### config.mk
export PLATFORM = asap7
export DESIGN_NAME = pll_lock_reset_gen
export DESIGN_NICKNAME = d
export VERILOG_FILES = /design/src/rtl/pll_lock_reset_gen.sv
export SDC_FILE = /design/constraint.sdc
export NUM_CORES = 1
export LEC_CHECK = 0
export BUFFER_PORTS_ARGS = -buffer_cell BUFx2_ASAP7_75t_R
export CAP_MARGIN = 10
export CORE_UTILIZATION = 56
export CORNER = BC
export DETAILED_ROUTE_END_ITERATION = 8
export GPL_ROUTABILITY_DRIVEN = 0
export PLACE_DENSITY_LB_ADDON = 0.3
export SETUP_SLACK_MARGIN = 15.0
export SLEW_MARGIN = 20
export SYNTH_ARGS = -nofsm -noshare
export SYNTH_HDL_FRONTEND = slang
export SYNTH_SLANG_ARGS = --single-unit
### constraint.sdc
# times in ps, capacitances in fF
create_clock -name clk -period 230 [get_ports clk]
set_clock_uncertainty 15 [all_clocks]
set_input_delay 46 -clock clk [delete_from_list [all_inputs] [get_ports clk]]
set_output_delay 46 -clock clk [all_outputs]
set_load 10 [all_outputs]
### src/rtl/pll_lock_reset_gen.sv
// pll_lock_reset_gen
//   Turns the PLL's asynchronous lock flag into a clean synchronous reset for the
//   PLL output clock domain. Release waits for a continuous-lock window. A
//   filtered loss of lock puts the domain back into reset. Each loss is recorded
//   in a sticky flag and in a saturating counter.
//
// Ports
//   clk          PLL output clock, the only clock
//   reset        synchronous active-high block reset
//   pll_locked   PLL lock flag, asynchronous to clk
//   force_reset  synchronous request to re-enter reset (not counted as a loss)
//   clear_sticky one-cycle pulse that clears lock_lost
//   sys_reset    synchronous active-high reset for downstream logic
//   ready        high exactly in RUN
//   lock_lost    sticky lock-loss flag
//   loss_count   saturating count of lock-loss events
//   state_dbg    0=RESET_HOLD 1=WAIT_LOCK 2=STABILIZE 3=RUN
module pll_lock_reset_gen #(
  parameter int SYNC_STAGES        = 2,
  parameter int MIN_RESET_CYCLES   = 16,
  parameter int LOCK_STABLE_CYCLES = 200,
  parameter int LOSS_FILTER        = 4,
  parameter int LOSS_CNT_WIDTH     = 8
) (
  input  logic                      clk,
  input  logic                      reset,
  input  logic                      pll_locked,
  input  logic                      force_reset,
  input  logic                      clear_sticky,
  output logic                      sys_reset,
  output logic                      ready,
  output logic                      lock_lost,
  output logic [LOSS_CNT_WIDTH-1:0] loss_count,
  output logic [1:0]                state_dbg
);

  typedef enum logic [1:0] {
    RESET_HOLD = 2'd0,
    WAIT_LOCK  = 2'd1,
    STABILIZE  = 2'd2,
    RUN        = 2'd3
  } state_t;

  localparam int HW = $clog2(MIN_RESET_CYCLES + 1);
  localparam int SW = $clog2(LOCK_STABLE_CYCLES + 1);
  localparam int FW = $clog2(LOSS_FILTER + 1);

  localparam logic [HW-1:0] HOLD_LAST   = HW'(MIN_RESET_CYCLES - 1);
  localparam logic [SW-1:0] STABLE_LAST = SW'(LOCK_STABLE_CYCLES - 1);
  localparam logic [FW-1:0] FILT_LAST   = FW'(LOSS_FILTER - 1);

  state_t                   state_q, state_d;
  logic [SYNC_STAGES-1:0]   sync_q;
  logic                     lock_s;
  logic [HW-1:0]            hold_q, hold_d;
  logic [SW-1:0]            stable_q, stable_d;
  logic [FW-1:0]            filt_q, filt_d;
  logic                     loss_evt;

  // Lock synchronizer: bit 0 samples the asynchronous input.
  always_ff @(posedge clk) begin
    if (reset) sync_q <= '0;
    else       sync_q <= {sync_q[SYNC_STAGES-2:0], pll_locked};
  end

  assign lock_s = sync_q[SYNC_STAGES-1];

  always_ff @(posedge clk) begin
    if (reset) begin
      state_q  <= RESET_HOLD;
      hold_q   <= '0;
      stable_q <= '0;
      filt_q   <= '0;
    end else begin
      state_q  <= state_d;
      hold_q   <= hold_d;
      stable_q <= stable_d;
      filt_q   <= filt_d;
    end
  end

  // Each counter is live only in its own state. It defaults to zero, so it
  // starts from zero whenever its state is entered, whatever the entry path.
  always_comb begin
    state_d  = state_q;
    hold_d   = '0;
    stable_d = '0;
    filt_d   = '0;
    loss_evt = 1'b0;
    if (force_reset) begin
      state_d = RESET_HOLD;
    end else begin
      case (state_q)
        RESET_HOLD: begin
          if (hold_q == HOLD_LAST) state_d = WAIT_LOCK;
          else                     hold_d  = hold_q + 1'b1;
        end
        WAIT_LOCK: begin
          if (lock_s) state_d = STABILIZE;
        end
        STABILIZE: begin
          if (!lock_s)                    state_d  = WAIT_LOCK;
          else if (stable_q == STABLE_LAST) state_d = RUN;
          else                            stable_d = stable_q + 1'b1;
        end
        RUN: begin
          if (!lock_s) begin
            if (filt_q == FILT_LAST) begin
              state_d  = RESET_HOLD;
              loss_evt = 1'b1;
            end else begin
              filt_d = filt_q + 1'b1;
            end
          end
        end
        default: state_d = RESET_HOLD;
      endcase
    end
  end

  // When a loss and clear_sticky arrive on the same edge, the loss wins.
  always_ff @(posedge clk) begin
    if (reset) begin
      lock_lost  <= 1'b0;
      loss_count <= '0;
    end else begin
      if (loss_evt)          lock_lost <= 1'b1;
      else if (clear_sticky) lock_lost <= 1'b0;
      if (loss_evt && (loss_count != {LOSS_CNT_WIDTH{1'b1}}))
        loss_count <= loss_count + 1'b1;
    end
  end

  // Outputs are decoded from registered state only.
  assign sys_reset = (state_q != RUN);
  assign ready     = (state_q == RUN);
  assign state_dbg = state_q;

endmodule
---- After elaboration in Yosys (flattened, before gate mapping) ----
Index checks and enable logic that the tools add are counted.
storage, ports and cells
  bits in registers ....................... 29
  input bits .............................. 5
  output and inout port bits .............. 13
  word-level logic and storage cells ...... 49
cells by class
  add/subtract/negate cells ............... 4
  equality and inequality tests ........... 13
  muxes and demuxes ....................... 13
  bitwise operators ....................... 4
  reductions and logical operators ........ 8
operators by type and width
  operator                                             number
  adder 8 x 1 -> 8 bit, second input constant          2
  2-to-1 mux 2 bit                                     6
  OR reduction 5 bit                                   2
  equality test 8 bit, second input constant           1
  != test 2 bit, second input constant                 4
  != test 8 bit, second input constant                 1
  case mux 2 bit (4 select lines)                      1
  2-to-1 mux 1 bit                                     6
  adder 5 x 1 -> 5 bit, second input constant          1
  equality test 5 x 4 -> 1 bit, second input constant  1
  AND reduction 5 bit                                  1
  equality test 2 bit, second input constant           2
  NOT 1 bit                                            4
  OR reduction 4 bit                                   1
  adder 3 x 1 -> 3 bit, second input constant          1
  equality test 3 x 2 -> 1 bit, second input constant  1
  != test 3 bit, second input constant                 1
  equality test 2 x 1 -> 1 bit, second input constant  1
  zero test 2 bit                                      1
  != test 2 x 1 -> 1 bit, second input constant        1
  nonzero test 2 bit                                   1
  OR reduction 2 bit                                   1
  logical AND 1 bit                                    1

---- Depth between registers and ports, before layout ----
Gate-level depths: netlist of run 1.
  word-level depth ........................ 6
  depth in mapped cells ................... 7
  depth with buffers taken out ............ 5

---- Worst setup path after synthesis of run 1 ----
Ideal clock, no wire load.
  path kind ............................... register to register
  start point ............................. register state_q[1] (netlist: state_dbg[1])
  end point ............................... register loss_count[6]
  setup time .............................. 10.2 ps
  data arrival time ....................... 195.8 ps
  required time ........................... 204.8 ps
  slack ................................... 9.0 ps
  cell stages (with the launch flop) ...... 8
  buffers on the path ..................... 3
  period minus slack after synthesis ...... 221.0 ps
  cells stage by stage .................... DFFHQNx1 -> BUFx6f -> OR2x2 -> BUFx6f -> OR5x1 -> BUFx6f -> OR5x1 -> OA211x2
between the ends
  cells in the longest elaborated chain, start to end .. 4
ends and longest elaborated chain
  item                      RTL line  RTL
  start: declaration        52        state_t state_q, state_d;
  start signal: assignment  75        state_q <= state_d;
  equality test 2 bit       93        case (state_q)
  2-to-1 mux 1 bit          93
  2-to-1 mux 1 bit          90        if (force_reset) begin
  logical AND 1 bit         129       if (loss_evt && (loss_count != {LOSS_CNT_WIDTH{1'b1}}))
  end signal: assignment    130       loss_count <= loss_count + 1'b1;
  end: declaration          33        output logic [LOSS_CNT_WIDTH-1:0] loss_count,
Every way passes these cells.
A chain may end at the register's enable or synchronous reset.

---- Worst setup path after layout of run 1 ----
  start point ............................. register state_q[0] (netlist: state_dbg[0])
  end point ............................... register loss_count[6]
The elaborated chain is that of the path after synthesis.

==> results.md, run 1 <==
* Commonest non-fill, non-tap cell in the layout: DFFHQNx1
* CTS tree: done
* Post-CTS Resized at 0
* Row count at 21
* I/O Pins at 18
* Worst R2R Path Depth at 4
* Critical Path AT at around 230 ps
* HP Start: pll_locked
* Clock latency on the worst-skew pair at 36 ps
* WL/cell at around 1.4 um
* Post-route ant nets at 0
* # diodes at 0
* Outcome: completed
* Power per cell area at 14590 mW/mm2
* Routed WL at 279 um
* Crit-path max FO at 9
* Final hold vios at 0
* CP Class: flop to flop
* Length of the first detailed-routing pass in iterations at 2
* Max frequency at 4788 MHz
* # DRC at 0
* Port bufs at 17
* Reg2reg setup slack at 21 ps
* Yosys warns at 1
* Mapped Avg Cell Area at 0.1357 um2
* Setup Viol. Count Final at 0
* Largest net degree at the start of global routing at 10
* Max cap viols at 0
* Slew headroom at 0.8347
* Htree depth at 2
* Dominant cells by area after synthesis: DFFHQNx1 (45%), AND3x1 (5.2%), NOR2x1 (4.7%)
* Worst min path class: primary input to flop
* Deepest clock path buffer count at 2
* Clk sinks at 29
* Vias at around 1200
* Initial core utilization at 0.5728
* #FFs+latches synth at 29
* Die area at 60.23 um2
* Most frequent cells in the layout: DFFHQNx1 (29), BUFx2 (23), INVx1 (16)
* Die height at 7.761 um
* Critical Path RT at around 250 ps
* Post-DP HPWL at 212.3 um
* Finished Layout Cells at 199
* Clock Tree Root: BUFx2
* FF-to-FF End: loss_count[6]$_SDFFE_PP0P_
* Total routing usage reported by global routing at 0.06150
* GRT overflow at 0
* Synthesis-to-finish area growth at 13.72%
* Area post-placement at 20.59 um2
* Largest area contributor in the netlist: DFFHQNx1
* Yosys cell types at 25
* Final Instance Area at approximately 21 um2
* Hold Path Depth at 2
* DR vias/cell at 6.216
* Crit end category: flop
* CP Launch Type: flop
* Drt first-iter violations at 12
* Placed Cells at roughly 190
* Hold_ws at 5.323 ps
* RSZ-0062 raised after global routing: no
* Fraction of layout cells with a size suffix above 1 at 0.3121
* Crit Reg-Reg Startpoint: state_dbg[0]$_SDFFE_PP0P_
* Hold Path End: sync_q[0]$_SDFF_PP0_
* Core area at 32.46 um2
* Syn Nets at 142
* Fillers at approximately 170
* LEAKAGE at 12.31 nW
* Register area share after synthesis at 0.4549
* Setup total negative slack at 0 ps
* Worst Tran Pin Value at roughly 53 ps
* Cts bufs inserted at 5
* Vias in the first global route at 1185
* Cell Area, Synth at between 15 and 20 um2
* Max VDD drop at roughly 7.6 mV
* Post-CTS Repair Setup Buffers at 0
* Minimum clock period after layout at about 210 ps
* Post-Synthesis Cells at 137
* Chip Width at 7.761 um
* # hold bufs at CTS at 0
* Global-route wire length before repair at 461 um
* Final cycle utilization of the critical path at 0.9081
* Synth top area share at 0.4549
* Final #Nets at roughly 160
* Clk slew on worst S/H paths at 20 ps
* Final Max Tran Viols at 0
## synthesized netlist by cell type (all sizes together)
cell type,instances
AND2,5
AND3,11
AND4,6
AND5,2
AO21,3
AOI21,3
AOI211,1
AOI221,1
BUF,6
DFFHQN,29
INV,17
NAND2,7
NOR2,10
NOR3,1
OA21,4
OA211,3
OAI21,3
OR2,4
OR3,7
OR4,5
OR5,5
XOR2,4
## stage by stage
| step | setup WS (ps) | util | total power (W) |
|---|---|---|---|
| after floorplan | 9.874 | - | 0.0002050 |
| after global placement | 20.94 | 0.6343 | 0.0002072 |
| after detailed placement | 17.16 | 0.6343 | 0.0002074 |
| after CTS | 22.42 | 0.6514 | 0.0003097 |
| after global routing | 17.40 | 0.6514 | 0.0003149 |
| final | 21.13 | 0.6514 | 0.0003085 |
## where the power goes
part           switching (W)  internal (W)
Clock              0.0000634     0.0000452
Sequential        0.00000135      0.000190
Combinational     0.00000480    0.00000375
## sequential cells by signal, summed over array words and instances (netlist names)
name and cells:
state_dbg 2, filt_q 3, lock_lost 1, loss_count 8, hold_q 5, stable_q 8, sync_q 2
## kinds of logic after synthesis
logic type | after synthesis | synth area share
AOI/OAI and AO/OA | 18 | 0.1129
xor gates and xnor gates | 4 | 0.03451
buffers and inverters | 23 | 0.07608
DFF | 29 | 0.4549
and+or+nand+nor | 63 | 0.3216
## worst max-delay path by stage
| stage | depth (start not counted) | slack, ps | endpoint | startpoint |
|---|---|---|---|---|
| detailed placement | 4 | 17 | loss_count[6]$_SDFFE_PP0P_ | state_dbg[0]$_SDFFE_PP0P_ |
| global placement | 4 | 21 | loss_count[6]$_SDFFE_PP0P_ | state_dbg[0]$_SDFFE_PP0P_ |
| floorplan | 7 | 10 | loss_count[6]$_SDFFE_PP0P_ | state_dbg[1]$_SDFFE_PP0P_ |
| CTS | 3 | 22 | ready | state_dbg[0]$_SDFFE_PP0P_ |
| global route | 3 | 17 | ready | state_dbg[0]$_SDFFE_PP0P_ |
| finish | 4 | 21 | loss_count[6]$_SDFFE_PP0P_ | state_dbg[0]$_SDFFE_PP0P_ |
## layer usage
layer  vias up  part of all wire  wire, um  track usage
M1         512                 -         -            -
M2         649              0.38       107       0.1252
M3          61              0.48       135       0.1153
M4          15             0.086        24      0.03711
M5           0             0.039        11      0.02689
M6           0                 0         0            0
M7           -                 0         0            0
## critical path, stage by stage (launching register included)
cell      delay [ps]
DFFHQNx1          46
OR2x2             27
OR5x1             54
OR5x1             37
OA211x2           26
## area by class of cell
type	instances	area, um2	share of cell area
multi-input cells	85	8.719	0.4124
flip-flops and latches	29	8.456	0.4000
repair buffers	19	1.414	0.06690
well taps	42	1.225	0.05793
inverters	17	0.7727	0.03655
clock buffers	7	0.5540	0.02621
(Power assumes the default switching activity.)
==> run 2: changes to the inputs <==
ABC_AREA = 1   (was not set)
==> results.md, run 2 <==
* Outcome: completed
* I/O Pins at 18
* Core area at approximately 36 um2
* Worst Tran Pin Value at 64.80 ps
* Routed WL at 312 um
* Final #Nets at 194
* Cell Area, Synth at 21.33 um2
* Util after Layout at 0.6653
* Largest net degree at the start of global routing at 13
* Cts bufs inserted at 5
* Final Max Tran Viols at 0
* Clock Tree Root: BUFx2
* Vias at 1324
* Chip Width at around 8.2 um
* Largest family of logic cells by synthesized area: simple AND/OR/NAND/NOR gates
* Die height at a little over 8 um
* HP Start: pll_locked
* Top-count cell post-synth: DFFHQNx1
* Setup ws final at 20.90 ps
* M3 Usage GRT at 0.1424
* Post-synthesis xor/xnor area fraction at 0.03008
* Drt first-iter violations at 3
* Port bufs at 17
* RSZ-0062 raised after global routing: no
* Setup Viol. Count Final at 0
* Synthesis-to-finish area growth at 13.05%
* Dominant cells by area after synthesis: DFFHQNx1 (40%), NAND3x1 (8.3%), NOR2x1 (7.4%)
* CP Launch Type: flop
* Syn Nets at between 150 and 200
* Crit path launch: state_dbg[0]$_SDFFE_PP0P_
* Initial core utilization at 0.5885
* Setup total negative slack at 0 ps
* Vias in the first global route at 1364
* Register area share after synthesis at 0.3964
* Max frequency at 4782 MHz
* Htree depth at 2
* Final cycle utilization of the critical path at 0.9091
* Simple-gate share of the synthesized area at 0.3561
* Die area at 66.77 um2
* # diodes at 0
* Crit end category: output pin
* Largest area contributor in the netlist: DFFHQNx1
* Max VDD drop at 3.443 mV
* Multi-input logic area at between 10 and 15 um2
* Critical Path AT at 148 ps
* Yosys cell types at 23
* Max cap viols at 0
* Most frequent cells in the layout: INVx1 (28), DFFHQNx1 (27), BUFx2 (23)
* Final hold vios at 0
* Worst min path class: primary input to flop
* Row count at 22
* Yosys warns at 1
* Largest regs: loss_count: 8 flops, stable_q: 8 flops, hold_q: 5 flops
* Critical Path RT at 169 ps
* Post-Synthesis Cells at 167
* Register area at 8.486 um2
* # hold bufs at CTS at 0
* M4 Usage GRT at 0.02601
* DR vias/cell at 5.682
* Adder-cell share of the synthesized area at 0
* Mapped Avg Cell Area at 0.1277 um2
* Post-route ant nets at 0
* Minimum clock period after layout at 209.1 ps
* Clk sinks at 29
* Post-DP HPWL at 252.9 um
* Deepest clock path buffer count at 2
* Worst slack, placed at 34.47 ps
* Post-synth top cells: DFFHQNx1 (29), INVx1 (28), NOR2x1 (18)
* Global-route wire length before repair at roughly 550 um
* CP Class: flop to output pin
* LEAKAGE at 14.48 nW
* Power per cell area at 12760 mW/mm2
* Clk slew on worst S/H paths at 20 ps
* Fraction of layout cells with a size suffix above 1 at 0.2540
* Slew headroom at 0.7975
* Synth top area share at 0.3964
* Crit-path max FO at 6
* Final Instance Area at 24.12 um2
* Post-synth top flop: DFFHQNx1
* WL/cell at between 1 and 1.5 um
* # DRC at 0
* Compound-Gate Fraction of Synth Area at 0.1292
* Length of the first detailed-routing pass in iterations at 2
* Clock latency on the worst-skew pair at 36 ps
* GR peak layer: M3
* Fillers at slightly above 200
* Crit Reg-Reg Startpoint: loss_count[0]$_SDFFE_PP0P_
* Ys async rst share at 0
* GRT overflow at 0
* Commonest non-fill, non-tap cell in the layout: INVx1
* #FFs+latches synth at 29
* M2 Usage GRT at 0.1156
* CTS tree: done
* Total routing usage reported by global routing at 0.06530
* Area post-placement at 23.53 um2
-- run 2: worst paths after layout --
check                                             endpoint  slack, ps  cells past startpoint
worst min-delay path                  sync_q[0]$_SDFF_PP0_          7                      2
worst min register to register        sync_q[1]$_SDFF_PP0_         19                      1
worst max-delay path                             sys_reset         21                      3
worst max register to register  loss_count[0]$_SDFFE_PP0P_         36                      6
-- run 2: repair_timing --
| action | 4_1_cts | 5_1_grt |
|---|---|---|
| endpoints found under the setup margin | 1 | 1 |
| gates resized for setup | 1 | 1 |
| setup buffers | 0 | 0 |
| endpoints found under the hold margin | 0 | 0 |
-- run 2: report_power, final --
part	leakage [nW]	total (W)	internal, W	switching [W]
logic	9.26	0.00000941	0.00000387	0.00000553
clock network	0.348	0.000107	0.0000452	0.0000621
registers	4.87	0.000191	0.000190	0.00000104
-- run 2: per-stage QoR --
| step | power (W) | std cells | hold WS [ps] |
|---|---|---|---|
| 3_5_place_dp | 0.0002080 | 226 | 18.64 |
| 6_report | 0.0003077 | 233 | 6.702 |
| 4_1_cts | 0.0003093 | 233 | 5.469 |
| 5_1_grt | 0.0003153 | 233 | 3.919 |
| 2_1_floorplan | 0.0002054 | 167 | 17.66 |
| 3_3_place_gp | 0.0002078 | 226 | 18.16 |
-- run 2: cells by family (layout without fill, tap and decap cells) --
logic type / Yosys count / count (layout)
and+or+nand+nor: 74 / 74
buffers and inverters: 34 / 56
DFF: 29 / 29
AOI/OAI and AO/OA: 26 / 26
xor gates and xnor gates: 4 / 4
-- run 2: worst max-delay path, cell delays in order (launching register included) --
cell,delay (ps)
DFFHQNx2,57
NOR2x2,20
INVx5,7
BUFx2,25
-- run 2: layout make-up --
cell class	instances	area share
flip-flops and latches	29	0.3519
inverters	31	0.06106
well taps	44	0.05320
repair buffers	18	0.05502
multi-input cells	104	0.4559
clock buffers	7	0.02297
-- run 2: layer usage --
metal	vias to the layer above	routed length [um]
M1	563	-
M2	689	111
M3	56	163
M4	16	25
M5	0	11
M6	0	0
M7	-	0
==> run 3: changes to the inputs <==
BUFFER_PORTS_ARGS = not set   (was -buffer_cell BUFx2_ASAP7_75t_R)
CORE_ASPECT_RATIO = 1.4   (was not set)
DONT_BUFFER_PORTS = 1   (was not set)
clock period = 210 ps   (was 230 ps; I/O delays follow)
==> results.md, run 3 (same netlist as run 2, synthesis figures left out) <==
* Outcome: completed
* Hold Path End: loss_count[7]$_SDFFE_PP0P_
* Clock Tree Root: BUFx2
* Max cap viols at 0
* Deepest clock path buffer count at 2
* Final hold vios at 0
* Fillers at roughly 190
* Global-route wire length before repair at 523 um
* Vias in the first global route at 1321
* GRT overflow at 0
* Die height at about 9.3 um
* Critical Path AT at 133 ps
* Multi-input logic area at about 11 um2
* DR vias/cell at 5.502
* Fraction of layout cells with a size suffix above 1 at 0.2751
* Reg2reg setup slack at 23 ps
* CTS tree: done
* Minimum clock period after layout at roughly 190 ps
* Max VDD drop at 5.171 mV
* Routed WL at about 300 um
* Core area at approximately 36 um2
* Setup ws final at 20.20 ps
* Buf/Inv on CP at 2
* Die area at ~67 um2
* Setup Viol. Count Final at 0
* Hold Path Depth at 2
* I/O Pins at 18
* Worst-path cell chain: NOR2x2 -> INVx5 -> BUFx6f
* Length of the first detailed-routing pass in iterations at 3
* Worst R2R Path Depth at 8
* Commonest non-fill, non-tap cell in the layout: DFFHQNx1
* Total routing usage reported by global routing at 0.06085
* RSZ-0062 raised after global routing: yes
* Critical Path RT at 153 ps
* Vias at 1326
* CP max stage cell: DFFHQNx2
* Drt first-iter violations at 21
* Post-DP HPWL at 237.7 um
* Clk sinks at 29
* Largest regs: loss_count: 8 flops, stable_q: 8 flops, hold_q: 5 flops
* Htree depth at 2
* WL/cell at 1.266 um
* LEAKAGE at about 15 nW
* Initial core utilization at 0.5861
* HP Start: reset
* Final Max Tran Viols at 0
* CP Launch Type: flop
* Slew headroom at 0.7906
* Final cycle utilization of the critical path at 0.9038
* FF-to-FF End: loss_count[6]$_SDFFE_PP0P_
* Crit end category: output pin
* Chip Width at 7.216 um
* # DRC at 0
* Setup total negative slack at 0 ps
* Worst Tran Pin Value at 67.00 ps
* Synthesis-to-finish area growth at 15.58%
* Max frequency at 5269 MHz
* Clk slew on worst S/H paths at 22 ps
* Worst slack, placed at 22.32 ps
* Util after Layout at 0.6775
* Register area at ~8.5 um2
* Most frequent cells in the layout: DFFHQNx1 (27), INVx1 (24), NOR2x1 (18)
* Row count at 26
* Cts bufs inserted at 5
* Clock latency on the worst-skew pair at roughly 37 ps
* Crit-path max FO at 4
* Crit Reg-Reg Startpoint: filt_q[0]$_SDFF_PP0_
* Worst path top cell family by delay: flip-flops
* Final #Nets at 193
* CP Class: flop to output pin
* Largest net degree at the start of global routing at 13
* Worst min path class: primary input to flop
* Post-route ant nets at 0
* Port bufs at 0
* Total Power at ~0.00034 W
* Critical path's largest stage delay at roughly 54 ps
* Crit path launch: state_dbg[0]$_SDFFE_PP0P_
* Power per cell area at 13990 mW/mm2
* # diodes at 0
run 3: cell count changes in the layout (fill, tap and decap cells not counted):
cell	before	now
BUFx2	23	11
BUFx3	1	10
BUFx4f	1	2
BUFx6f	0	1
INVx1	28	24
INVx2	1	5
INVx3	0	1
run 3: timing repair:
| action | in CTS | in global routing |
|---|---|---|
| setup endpoints to repair | 2 | 3 |
| resized for setup | 1 | 3 |
| pin swaps | 0 | 1 |
| hold endpoints to repair | 9 | 0 |
| hold buffers | 5 | 0 |
| setup buffers | 1 | 0 |
run 3: final cells by class:
| class | count | share of cell area |
|---|---|---|
| clock buffer | 7 | 0.02247 |
| clock inverter | 1 | 0.002957 |
| inverter | 31 | 0.06209 |
| multi-input combinational | 104 | 0.4459 |
| sequential | 29 | 0.3442 |
| tap | 52 | 0.06150 |
| timing repair buffer | 17 | 0.06091 |
run 3: worst max-delay path by stage:
stage | endpoint | slack (ps) | depth (start not counted)
after floorplan | loss_count[4]$_SDFFE_PP0P_ | 6 | 8
after global placement | loss_count[6]$_SDFFE_PP0P_ | 25 | 8
after detailed placement | loss_count[6]$_SDFFE_PP0P_ | 22 | 8
after CTS | sys_reset | 16 | 3
after global routing | loss_count[0]$_SDFFE_PP0P_ | 15 | 6
final | sys_reset | 20 | 3
run 3: per-stage QoR:
step	instances	cell area (um2)	hold slack, ps
after global placement	227	23.47	17.68
after global routing	241	24.65	2.160
final	241	24.65	3.333
after detailed placement	227	23.47	18.19
after floorplan	167	21.40	17.66
after CTS	241	24.57	3.196
run 3: where the power goes:
group / internal, W / leakage (nW) / switching, W
combinational: 0.00000410 / 10.0 / 0.00000540
clock: 0.0000519 / 0.397 / 0.0000745
sequential: 0.000208 / 4.87 / 0.00000116
total: 0.000264 / 15.3 / 0.0000810
run 3: layer usage:
layer	vias to the layer above	share of wire	track usage	routed length (um)
M4	16	0.075	0.03357	23
M3	46	0.53	0.1311	163
M5	0	0.036	0.02091	11
M1	562	-	-	-
M6	0	0	0	0
M7	-	0	0	0
M2	702	0.35	0.1091	106
